===== src/rtl/alu_pkg.sv =====
// Shared opcode constants, FSM state type and default width
// for the multi-cycle execute-stage ALU.
package alu_pkg;

    localparam int ALU_WIDTH = 32;

    localparam logic [3:0] ALU_AND  = 4'b0000;
    localparam logic [3:0] ALU_OR   = 4'b0001;
    localparam logic [3:0] ALU_ADD  = 4'b0010;
    localparam logic [3:0] ALU_SUB  = 4'b0110;
    localparam logic [3:0] ALU_SLT  = 4'b0111;
    localparam logic [3:0] ALU_SLTU = 4'b1100;
    localparam logic [3:0] ALU_SLL  = 4'b1000;
    localparam logic [3:0] ALU_SRL  = 4'b1001;
    localparam logic [3:0] ALU_XOR  = 4'b1010;
    localparam logic [3:0] ALU_SRA  = 4'b1011;

    typedef enum logic {
        IDLE  = 1'b0,
        SHIFT = 1'b1
    } state_t;

endpackage


===== src/rtl/alu_shift_step.sv =====
// Single-bit shift of a WIDTH-bit word; left, logical right
// or arithmetic right depending on the select inputs.
module alu_shift_step #(
    parameter int WIDTH = 32
) (
    input  logic [WIDTH-1:0] data,
    input  logic             left,
    input  logic             arith,
    output logic [WIDTH-1:0] out
);

    always_comb begin
        if (left) begin
            out = {data[WIDTH-2:0], 1'b0};
        end else begin
            out = {arith & data[WIDTH-1], data[WIDTH-1:1]};
        end
    end

endmodule


===== src/rtl/alu_sequential.sv =====
// Multi-cycle integer ALU: one-cycle logic/arithmetic, shifts
// iterated one bit per cycle through alu_shift_step.
module alu_sequential
    import alu_pkg::*;
#(
    parameter int WIDTH   = ALU_WIDTH,
    parameter int SHAMT_W = 5
) (
    input  logic             clk,
    input  logic             reset,
    input  logic             start,
    input  logic [3:0]       aluop,
    input  logic [WIDTH-1:0] operand_a,
    input  logic [WIDTH-1:0] operand_b,
    output logic             busy,
    output logic             done,
    output logic [WIDTH-1:0] result,
    output logic             zero
);

    state_t state;
    state_t state_next;

    logic               accept;
    logic               is_shift;
    logic               shift_now;
    logic               last_step;
    logic [SHAMT_W-1:0] amt;
    logic [SHAMT_W-1:0] count;
    logic [WIDTH-1:0]   sh_reg;
    logic [WIDTH-1:0]   step_out;
    logic [WIDTH-1:0]   alu_out;
    logic               sh_left;
    logic               sh_arith;

    assign amt       = operand_b[SHAMT_W-1:0];
    assign accept    = start && (state == IDLE);
    assign is_shift  = (aluop == ALU_SLL) || (aluop == ALU_SRL)
                    || (aluop == ALU_SRA);
    assign shift_now = accept && is_shift && (amt != '0);
    assign last_step = (state == SHIFT) && (count == SHAMT_W'(1));

    // Shift ops only reach this path with a zero amount.
    always_comb begin
        alu_out = operand_a + operand_b;
        case (aluop)
            ALU_AND:  alu_out = operand_a & operand_b;
            ALU_OR:   alu_out = operand_a | operand_b;
            ALU_XOR:  alu_out = operand_a ^ operand_b;
            ALU_SUB:  alu_out = operand_a - operand_b;
            ALU_SLT:  alu_out = {{(WIDTH-1){1'b0}},
                                 $signed(operand_a) < $signed(operand_b)};
            ALU_SLTU: alu_out = {{(WIDTH-1){1'b0}}, operand_a < operand_b};
            ALU_SLL,
            ALU_SRL,
            ALU_SRA:  alu_out = operand_a;
            default:  alu_out = operand_a + operand_b;
        endcase
    end

    alu_shift_step #(
        .WIDTH(WIDTH)
    ) u_step (
        .data  (sh_reg),
        .left  (sh_left),
        .arith (sh_arith),
        .out   (step_out)
    );

    always_ff @(posedge clk or posedge reset) begin
        if (reset) begin
            state <= IDLE;
        end else begin
            state <= state_next;
        end
    end

    always_comb begin
        state_next = state;
        case (state)
            IDLE:    if (shift_now) state_next = SHIFT;
            SHIFT:   if (last_step) state_next = IDLE;
            default: state_next = IDLE;
        endcase
    end

    always_comb begin
        busy = (state == SHIFT);
    end

    always_ff @(posedge clk or posedge reset) begin
        if (reset) begin
            result   <= '0;
            zero     <= 1'b0;
            done     <= 1'b0;
            count    <= '0;
            sh_reg   <= '0;
            sh_left  <= 1'b0;
            sh_arith <= 1'b0;
        end else begin
            done <= 1'b0;
            if (shift_now) begin
                sh_reg   <= operand_a;
                count    <= amt;
                sh_left  <= (aluop == ALU_SLL);
                sh_arith <= (aluop == ALU_SRA);
            end else if (accept) begin
                result <= alu_out;
                zero   <= (alu_out == '0);
                done   <= 1'b1;
            end else if (state == SHIFT) begin
                sh_reg <= step_out;
                count  <= count - 1'b1;
                if (last_step) begin
                    result <= step_out;
                    zero   <= (step_out == '0);
                    done   <= 1'b1;
                end
            end
        end
    end

endmodule


===== config.mk =====
export PLATFORM = ihp-sg13g2
export DESIGN_NAME = alu_sequential
export DESIGN_NICKNAME = d
export VERILOG_FILES = /design/src/rtl/alu_pkg.sv /design/src/rtl/alu_shift_step.sv /design/src/rtl/alu_sequential.sv
export SDC_FILE = /design/constraint.sdc
export NUM_CORES = 1
export LEC_CHECK = 0
export BUFFER_PORTS_ARGS = -buffer_cell sg13g2_buf_2
export CAP_MARGIN = 10
export CORE_MARGIN = 20
export CORE_UTILIZATION = 62
export CTS_CLUSTER_SIZE = 4
export DETAILED_ROUTE_END_ITERATION = 10
export PLACE_DENSITY = 0.83
export SYNTH_ARGS = -nofsm -noshare
export SYNTH_HDL_FRONTEND = slang
export SYNTH_SLANG_ARGS = --single-unit

===== constraint.sdc =====
create_clock -name clk -period 2.9 [get_ports clk]
set_input_delay 0.435 -clock clk [delete_from_list [all_inputs] [get_ports clk]]
set_output_delay 0.435 -clock clk [all_outputs]
set_load 0.05 [all_outputs]

# Word level (Yosys, flattened, before mapping)
# Index checks and enable logic that the tools add are counted.
# totals
regBits	74
inputBits	71
word_cells	66
# classes
add_sub_neg	3
magnitude_cmp	2
eq_ne	10
muxes	21
bitwise	6
n_reduce_logical	16
# op_table
operator	count
$mux W32	7
$pmux W32 S7	1
$logic_not A32 Y1	2
$lt A32 B32 Y1	2
$add A32 B32 Y32	1
$and A32 B32 Y32	1
$or A32 B32 Y32	1
$sub A32 B32 Y32	1
$xor A32 B32 Y32	1
$eq A4 B4 Y1 const B	5
$mux W5	3
$mux W1	9
$eq A4 B3 Y1 const B	2
$reduce_bool A2 Y1	3
$eq A5 B1 Y1 const B	1
$reduce_bool A5 Y1	1
$sub A5 B1 Y5 const B	1
$eq A4 B1 Y1 const B	1
$logic_and A1 B1 Y1	4
$logic_not A4 Y1	1
$reduce_and A3 Y1	1
$reduce_or A3 Y1	1
$logic_or A1 B1 Y1	2
$ne A2 B1 Y1 const B	1
other kinds (4)	5

# Depth between registers and ports, before layout
# Gate-level depths: netlist (run 1).
# logic_depth
ltp_word	7
depth_mapped	19
ltp_nobuf	15

# Cells and area by module
# From an unflattened synthesis (run 1), not the netlist that was laid out.
# unflattened
cells_unflattened	1493
area_unflattened_um2	17475.4
# modules_own_cells
module	instances	cells_per_inst	area_each_um2	seq_area_each_um2
alu_sequential	1	1455	16711.6	3625.2
alu_shift_step	1	38	763.9	0.0

# Worst setup path before layout (run 1)
# OpenSTA, ideal clock, no wires.
# synth_timing
path_kind	input to register
from	input operand_a[2]
to	register zero
arrival_ps	2468
path_slack_ps	304
path_stages	17
n_path_buf	3
path_cell_list	buf_4 xnor2_1 or3_1 nand3_1 buf_2 nand3_1 a221oi_1 nor2_2 a221oi_1 buf_2 a21oi_2 xor2_1 a221oi_1 nand4_1 nor4_2 nand4_1 o21ai_1
# synth_between
elab_chain_cells	4
word_cells_on_any_way	10
classes_between	add/sub: 2; order compare: 2; mux: 2; bitwise: 3; reduce/logical: 1
# synth_rtl
item	line	rtl
from (decl)	alu_sequential.sv:13	input logic [WIDTH-1:0] operand_a,
$add A32 B32 Y32 (tied with other cells)	alu_sequential.sv:57	default: alu_out = operand_a + operand_b;
$pmux W32 S7 (*)	alu_sequential.sv:46	case (aluop)
$logic_not A32 Y1 (*)	alu_sequential.sv:109	zero <= (alu_out == '0);
$mux W1 (*)	alu_sequential.sv:107	end else if (accept) begin
to (signal assigned)	alu_sequential.sv:109	
to (signal assigned)	alu_sequential.sv:116	zero <= (step_out == '0);
to (decl)	alu_sequential.sv:18	output logic zero
# Every way passes the cells marked *; elsewhere a longest branch is shown, timed or not.
# A chain may end at the register's enable or synchronous reset.

# Final worst setup path (run 1)
# layout_timing
from	input operand_a[7]
to	register zero
# Same word-level chain as after synthesis.

==> impl_metrics.ini, run 1 <==
[layout]
area_delta_synth_final_pct = 12.55
stdcell_count = 1623
drive_above_1_share_pct = 9.057
fillers = 1347
ff_latch_area_mm2 = 0.003625
antenna_cells = 0
nets = 1690
final_common_cell = nand2_1
fin_area_mm2 = 0.01855
multi_input_area_mm2 = 0.01135
final_cell_mix = nand2_1 (214), o21ai_1 (193), buf_1 (189), a21oi_1 (129), buf_2 (119)

[drt]
drt-initial-drc-count = 1150
dr.pass1.iters = 5
vias_per_cell = 7.134
antenna_left = 0
drt-total-wl_um = 46270
drcViolationCount = 0
vias = 11580
wire_per_inst_um = 28.51

[place]
place_area_mm2 = 0.01772
gp_congestion = 0.5627
placed_cells = 1597
port_buffers = 105
dp_hpwl_um = 37660
dp_slack_ns = -0.1265

[hold_path]
whs_path_depth = 2
hold_path_class = reg2reg
hold_path.startpoint = result[13]
whs_endpoint = result[13]

[clocking]
clk_pin_slew_ns = 0.03
cts_root_buf = buf_8
tritoncts = built
cts_buffer_depth = 2
cts.sinks = 74
clk_latency_ns = 0.29
htreeDepth = 4
cts_hold_buf = 0
cts_buffers = 17

[sta]
finalCritPeriodShare_pct = 96.04
drv_fanout = 1
tns_ns = 0
period_minus_slack_ns = 2.785
clock.fmax_ghz = 0.3590
finalHoldViolCount = 0
finalWorstSetupSlack_ns = 0.1149
relSlewSlack_pct = 83.86
setup_violations = 0
rsz0062_at_grt = no
tightest_slew_ns = 0.4047
fin_worst_skew_ns = 0.003391
slew_viol_final = 0

[grt]
antenna_found_initial = 0
first_global_vias = 10430
grt_first_pass_wirelength_um = 70470
grt_max_degree = 17
grt_usage_pct = 14.38
gr-total-overflow = 0

[floorplan]
fp.dieW_um = 203.1
nWellTaps = 0
rows = 42
dieArea_mm2 = 0.04123
die_y_um = 203.1
start_util_pct = 63.81
coreArea_mm2 = 0.02583
ios = 106

[setup_path]
r2r_start = busy
startpoint = operand_a[7]
max_stage_delay_ns = 0.27
worstPathCellList = buf_2 > buf_2 > nand2b_1 > o21ai_1 > a21oi_1 > a221oi_1 > buf_2 > nand2_1 > a221oi_1 > nor2_1 > xor2_1 > a221oi_1 > nand4_1 > or4_1 > nor4_2 > nand4_1 > o21ai_1
reg2reg_depth = 11
r2r_end = zero
startpoint_type = primary input
crit_path_end_kind = register
critPathMaxFanout = 7
crit_required_ns = 3.06
reg2reg_slack_ns = 0.58
worst-setup-path-type = in2reg
cp_slowest_cell = or4_1
worstPathArrival_ns = 2.94

[synthesis]
synth_warnings = 1
syn_nets = 1507
synth-main-ff-cell = dfrbpq_1
synth_seq_cells = 74
syn_area_mm2 = 0.01648
synth_cells = 1436
synth_cell_type_count = 34
syn_avg_cell_area_um2 = 11.48
yosysSeqAreaShare_pct = 22.00

[job]
maxCapViolations = 0

[power]
power_uw = 5679
ir_worst_vdd_uv = 4132
p_leak_uw = 0.5471
power_density_mw_per_mm2 = 306.1

[run_status]
violations = fanout limit
status = complete, but fails checks
[cells in the mapped netlist, types with 29 or more instances]
master	n	share of area, %
nand2_1	215	9.5
o21ai_1	193	11
a21oi_1	131	7.2
nor2_1	114	5.0
buf_1	111	4.9
dfrbpq_1	74	22
a22oi_1	73	4.8
inv_1	56	1.8
nand3_1	52	2.9
mux2_1	51	5.6
nand2b_1	39	2.1
a221oi_1	34	3.0
a21o_1	32	2.5
xor2_1	32	2.8
and2_1	29	1.6
[layer usage]
layer   share of wire (%)  vias to the layer above  wire length, um  track usage (%)
Metal1                  -                     5428                -                -
Metal2                 45                     5238            20890            36.75
Metal3                 42                      890            19560            21.47
Metal4                 12                       23             5682            1.150
Metal5               0.30                        -              140                0
[cell type report]
cell class / count / share of cell area (%)
Clock buffer: 17 / 4.039
Clock inverter: 6 / 0.1760
Inverter: 58 / 1.721
Multi-Input combinational cell: 1158 / 61.15
Sequential cell: 74 / 19.54
Timing Repair Buffer: 310 / 13.37
[power breakdown]
group / internal, uW / switching [uW] / total (uW)
sequential: 1940 / 176 / 2120
clock: 830 / 341 / 1170
combinational: 865 / 1520 / 2390
total: 3640 / 2040 / 5680
[critical path: cells and delay by family]
| kind | cells | cell delay (ns) |
|---|---|---|
| AND/OR/NAND/NOR | 7 | 1.08 |
| AO/OA/AOI/OAI | 6 | 0.97 |
| buffers and inverters | 3 | 0.34 |
| XOR/XNOR | 1 | 0.12 |
[metrics by stage]
stage,utilization [%],hold WS [ns]
after CTS,71.63,0.2850
final,71.81,0.2872
after global routing,71.81,0.3031
after floorplan,-,0.2660
after global placement,68.61,0.2734
after detailed placement,68.61,0.2788
[logic make-up (layout without fill, tap and decap cells)]
kind of cell	after synthesis	in the layout	synth area share [%]
buffers and inverters	204	391	9.270
flip-flops	74	74	22.00
multiplexers	51	51	5.615
XOR/XNOR	59	59	5.196
AND/OR/NAND/NOR	584	584	29.74
AO/OA/AOI/OAI	464	464	28.19
[what timing repair did]
item,4_1_cts,5_1_grt
setup buffers,0,3
resized for setup,0,5
endpoints found under the setup margin,0,1
[worst max-delay path by stage]
stage / to / slack [ns] / depth (start not counted)
after CTS: zero / 0.16 / 17
after detailed placement: zero / -0.13 / 17
after global placement: result[0] / -0.05 / 17
after floorplan: zero / 0.30 / 17
final: zero / 0.11 / 17
after global routing: zero / 0.005 / 17
No activity file was read; power rests on OpenSTA's default activity.
==> run 2: changes to the inputs <==
--- a/config.mk
+++ b/config.mk
@@ -5,10 +5,11 @@
 export SDC_FILE = /design/constraint.sdc
 export NUM_CORES = 1
 export LEC_CHECK = 0
+export ABC_AREA = 1
 export BUFFER_PORTS_ARGS = -buffer_cell sg13g2_buf_2
-export CAP_MARGIN = 10
+export CAP_MARGIN = 40
 export CORE_MARGIN = 20
-export CORE_UTILIZATION = 62
+export CORE_UTILIZATION = 61
 export CTS_CLUSTER_SIZE = 4
 export DETAILED_ROUTE_END_ITERATION = 10
 export PLACE_DENSITY = 0.83
==> run 2 against run 1 <==
- critical endpoint unchanged
- die area is 8.8% lower
- final cell count decreased by 3.0%
- critical path depth increased by 11
- the flow still finishes with violations (fanout limit)
- non-clock buffer count shrank 61
- critical path type unchanged
- highest routed layer unchanged
- register-to-register slack worse by 0.40 ns
- power decreased by 2.7%
- fmax down 1.1%
- flip-flop and latch count unchanged
==> impl_metrics.ini, run 2 <==
[setup_path]
worstPathArrival_ns = 2.99
max_stage_delay_ns = 0.21
crit_required_ns = 3.07
cpMostUsedCell = nand2_2
crit_path_end_kind = register
cp_slowest_cell = nand4_1
startpoint_type = primary input
worst-setup-path-type = in2reg
critPathMaxFanout = 3
reg2reg_depth = 26

[grt]
gr-total-overflow = 0
gr-usage-metal2_pct = 31.68
use_metal3_pct = 21.64
top_usage_layer = Metal2
grt_usage_pct = 13.24
first_global_vias = 9263
antenna_found_initial = 0
grt_max_degree = 17
grt.metal4_usage_pct = 0.7656
grt_first_pass_wirelength_um = 58550

[drt]
drt-total-wl_um = 38010
drt-initial-drc-count = 806
vias_per_cell = 6.369
antenna_left = 0
wire_per_inst_um = 24.14
dr.pass1.iters = 5
drcViolationCount = 0
vias = 10030

[hold_path]
whs_path_depth = 2
hold_path_class = reg2reg

[floorplan]
dieArea_mm2 = 0.03759
coreArea_mm2 = 0.02264
start_util_pct = 63.78
fp.dieW_um = 193.9
die_y_um = 193.9
rows = 39
ios = 106
nWellTaps = 0

[synthesis]
synth_seq_cells = 74
synth_area_leaders = dfrbpq_1 (25%), nand2_1 (13%), o21ai_1 (9.7%)
syn_nets = 1433
synthMostInstantiatedCell = nand2_1
synth_warnings = 1
synth_cells = 1362
synth-main-ff-cell = dfrbpq_1
synth_cell_type_count = 35
netlist_top_cells_count = nand2_1 (259), inv_1 (191), nor2_1 (158)
syn_avg_cell_area_um2 = 10.60
yosysTopAreaCellShare_pct = 25.10
syn_area_mm2 = 0.01444
yosysSeqAreaShare_pct = 25.10
synth_area_leader_cell = dfrbpq_1

[job]
maxCapViolations = 0

[sta]
drv_fanout = 1
finalCritPeriodShare_pct = 97.14
setup_violations = 0
rsz0062_at_grt = yes
fin_worst_skew_ns = 0.005611
tightest_slew_ns = 0.4189
clock.fmax_ghz = 0.3550
slew_viol_final = 0
relSlewSlack_pct = 83.30
period_minus_slack_ns = 2.817
finalHoldViolCount = 0

[clocking]
tritoncts = built
clk_latency_ns = 0.30
cts.sinks = 74
htreeDepth = 4
cts_buffers = 17
cts_buffer_depth = 2
cts_root_buf = buf_8
clk_pin_slew_ns = 0.03

[place]
port_buffers = 105
place_area_mm2 = 0.01584
gp_congestion = 0.5115
dp_hpwl_um = 30550

[power]
ir_worst_vdd_uv = 12800
power_density_mw_per_mm2 = 327.5
p_leak_uw = 0.4563

[layout]
multi_input_area_mm2 = 0.009237
final_util_pct = 74.53
nets = 1642
fillers = 1155
final_cell_mix = nand2_1 (250), inv_1 (195), o21ai_1 (154), nor2_1 (153), buf_1 (137)
final_common_cell = nand2_1
antenna_cells = 0
drive_above_1_share_pct = 15.05
fin_area_mm2 = 0.01688
area_delta_synth_final_pct = 16.85
ff_latch_area_mm2 = 0.003625

[run_status]
status = complete, but fails checks
violations = fanout limit
-- run 2: changes by cell type after synthesis, sizes merged, moves of 39 or more --
| cell | delta |
|---|---|
| mux2 | -51 |
| nand2 | +101 |
| nor2 | +54 |
| buf | -88 |
| o21ai | -39 |
| inv | +142 |
-- run 2: final timing paths --
check / start / to / slack, ns
hold / removal: result[8] / result[8] / 0.29
min in group asynchronous: reset / sh_reg[30] / 0.47
setup / recovery: operand_b[1] / zero / 0.08
setup reg to reg: busy / zero / 0.18
hold reg to reg: result[8] / result[8] / 0.29
max in group asynchronous: reset / sh_reg[14] / 1.71
-- run 2: kinds of logic (layout without fill, tap and decap cells) --
family                 count (synthesis)  after routing  synth area share [%]
AO/OA/AOI/OAI                        364            364                 24.85
buffers and inverters                259            472                 11.50
XOR/XNOR                              14             14                 1.407
flip-flops                            74             74                 25.10
AND/OR/NAND/NOR                      651            651                 37.14
-- run 2: layout make-up --
| type | count | area share [%] |
|---|---|---|
| multi-input cells | 1029 | 54.74 |
| flip-flops and latches | 74 | 21.48 |
| repair buffers | 249 | 12.49 |
| inverters | 200 | 6.655 |
| clock buffers | 17 | 4.440 |
| clock inverters | 6 | 0.1935 |
-- run 2: worst max-delay path: cells and delay by family --
kind / cells / cell delay [ns]
AO/OA/AOI/OAI: 1 / 0.07
XOR/XNOR: 1 / 0.14
buffers and inverters: 1 / 0.05
AND/OR/NAND/NOR: 25 / 2.28
-- run 2: metrics by stage --
stage	power [uW]	setup slack [ns]	TNS (ns)	cells	hold slack, ns
after floorplan	3595	0.3843	0	1362	0.2773
after global placement	4206	0.05414	0	1542	0.2820
after detailed placement	4254	-0.04728	-0.04728	1542	0.2846
after CTS	5480	0.2126	0	1565	0.2945
after global routing	5803	-0.1322	-0.1322	1575	0.3071
final	5526	0.08282	0	1575	0.2922
-- run 2: report_power, final --
| part | total, uW | internal (uW) | switching, uW |
|---|---|---|---|
| registers | 2120 | 1980 | 145 |
| clock network | 1210 | 831 | 376 |
| logic | 2190 | 687 | 1510 |
| total | 5530 | 3500 | 2030 |
-- run 2: what timing repair did --
| item | in CTS | in global routing |
|---|---|---|
| gates resized for setup | 0 | 29 |
| endpoints found under the setup margin | 0 | 1 |
| setup buffers | 0 | 10 |
| hold buffers | 0 | 0 |
-- run 2: routing by layer --
metal	vias to the layer above	wire length [um]
Metal1	4948	-
Metal2	4509	17440
Metal3	566	17050
Metal4	8	3489
Metal5	-	38
==> run 3: changes to the inputs <==
--- a/config.mk
+++ b/config.mk
@@ -12,7 +12,7 @@
 export CORE_UTILIZATION = 61
 export CTS_CLUSTER_SIZE = 4
 export DETAILED_ROUTE_END_ITERATION = 10
-export PLACE_DENSITY = 0.83
+export PLACE_DENSITY = 0.8
 export SYNTH_ARGS = -nofsm -noshare
 export SYNTH_HDL_FRONTEND = slang
 export SYNTH_SLANG_ARGS = --single-unit
==> run 3 against run 2 <==
- the run still ends with fanout limit unresolved
- setup slack improved by 0.054 ns
- design area is 0.34% lower
- largest cell class unchanged
- hold slack lost 0.0046 ns
==> impl_metrics.ini, run 3 (synthesized netlist as in run 2, its figures left out) <==
[run_status]
status = complete, but fails checks
violations = fanout limit

[power]
p_leak_uw = 0.4428
cell_internal_pwr_uw = 3496
p_comb_share_pct = 39.6
p_sw_uw = 2021
power_uw = 5518
p_clk_share_pct = 21.9
swShare_pct = 36.63
power_density_mw_per_mm2 = 328.1
seqPwrFrac_pct = 38.5
ir_worst_vdd_uv = 8689

[layout]
nets = 1641
drive_above_1_share_pct = 15.06
final_cell_mix = nand2_1 (251), inv_1 (194), o21ai_1 (154), nor2_1 (152), buf_1 (138)
final_common_cell = nand2_1
area_delta_synth_final_pct = 16.44
antenna_cells = 0

[job]
maxCapViolations = 0

[drt]
drcViolationCount = 0
vias = 9805
drt-initial-drc-count = 732
vias_per_cell = 6.229
antenna_left = 0
dr.pass1.iters = 5
drt-total-wl_um = 37460
wire_per_inst_um = 23.80

[setup_path]
worst-setup-path-type = in2reg
critical_path_depth = 27
crit_required_ns = 3.08
max_stage_delay_ns = 0.17
cp_num_buf_inv = 2
reg2reg_depth = 26
worstPathArrival_ns = 2.94
reg2reg_slack_ns = 0.23
critPathMaxFanout = 6
critPathTopFamily = simple AND/OR/NAND/NOR gates
crit_path_end_kind = register
cp_slowest_cell = nor4_2
r2r_end = zero
startpoint_type = primary input
r2r_start = busy

[clocking]
cts_hold_buf = 0
cts_buffers = 17
cts_buffer_depth = 2
cts.sinks = 74
tritoncts = built
htreeDepth = 4
clk_pin_slew_ns = 0.03
cts_root_buf = buf_8
clk_latency_ns = 0.30

[grt]
gr-total-overflow = 0
first_global_vias = 9375
grt_usage_pct = 13.21
grt_first_pass_wirelength_um = 58020
grt_max_degree = 17
antenna_found_initial = 0

[sta]
clock.fmax_ghz = 0.3619
fin_worst_skew_ns = 0.007302
drv_fanout = 1
finalWorstSetupSlack_ns = 0.1367
slew_viol_final = 0
relSlewSlack_pct = 87.95
finalCritPeriodShare_pct = 95.28
tns_ns = 0
setup_violations = 0
period_minus_slack_ns = 2.763
tightest_slew_ns = 0.3021
holdWs_ns = 0.2877
finalHoldViolCount = 0

[floorplan]
rows = 39
coreArea_mm2 = 0.02264
start_util_pct = 63.78
die_y_um = 193.9
ios = 106
nWellTaps = 0
dieArea_mm2 = 0.03759
fp.dieW_um = 193.9

[place]
dp_slack_ns = -0.1201
port_buffers = 105
dp_hpwl_um = 30470
gp_congestion = 0.5114

[hold_path]
whs_path_depth = 2
whs_endpoint = result[8]
hold_path_class = reg2reg
hold_path.startpoint = result[8]
-- run 3: worst max path at each step --
stage,startpoint,to
floorplan,aluop[3],zero
global placement,operand_a[0],zero
detailed placement,operand_a[0],zero
CTS,operand_a[0],zero
global route,operand_b[1],zero
finish,aluop[0],zero
-- run 3: power groups by stage --
stage / Sequential, uW / Combinational, uW / Clock [uW]
after floorplan: 2430 / 1160 / 0
after global placement: 2120 / 2090 / 0
after detailed placement: 2130 / 2120 / 0
after CTS: 2130 / 2140 / 1210
after global routing: 2150 / 2380 / 1250
final: 2130 / 2180 / 1210
-- run 3: layer usage --
layer	share of wire, %	wire, um	GRT usage [%]	vias up
Metal2	47	17720	31.86	4383
Metal3	46	17050	21.77	460
Metal4	7.0	2629	0.3110	7
Metal1	-	-	-	4955
Metal5	0.19	70	0	-
-- run 3: metrics by stage --
stage,area [um2],utilization [%],instances
final,16820,74.27,1574
after floorplan,14440,-,1362
after global routing,16820,74.27,1574
after CTS,16630,73.44,1566
after detailed placement,15850,69.98,1543
after global placement,15850,69.98,1543
-- run 3: final cells by class --
type,instances,area [um2]
multi-input cells,1029,9248
fillers,1215,5826
flip-flops and latches,74,3625
repair buffers,248,2034
inverters,200,1129
clock buffers,17,749.3
clock inverters,6,32.66
-- run 3: worst min-delay path: stages, from the launching register on --
cell	delay, ns
dfrbpq_1	0.17
nand2_1	0.04
o21ai_1	0.04
-- run 3: what timing repair did --
item | CTS | global route
setup endpoints to repair | 0 | 3
resized for setup | 0 | 28
setup buffers | 0 | 9
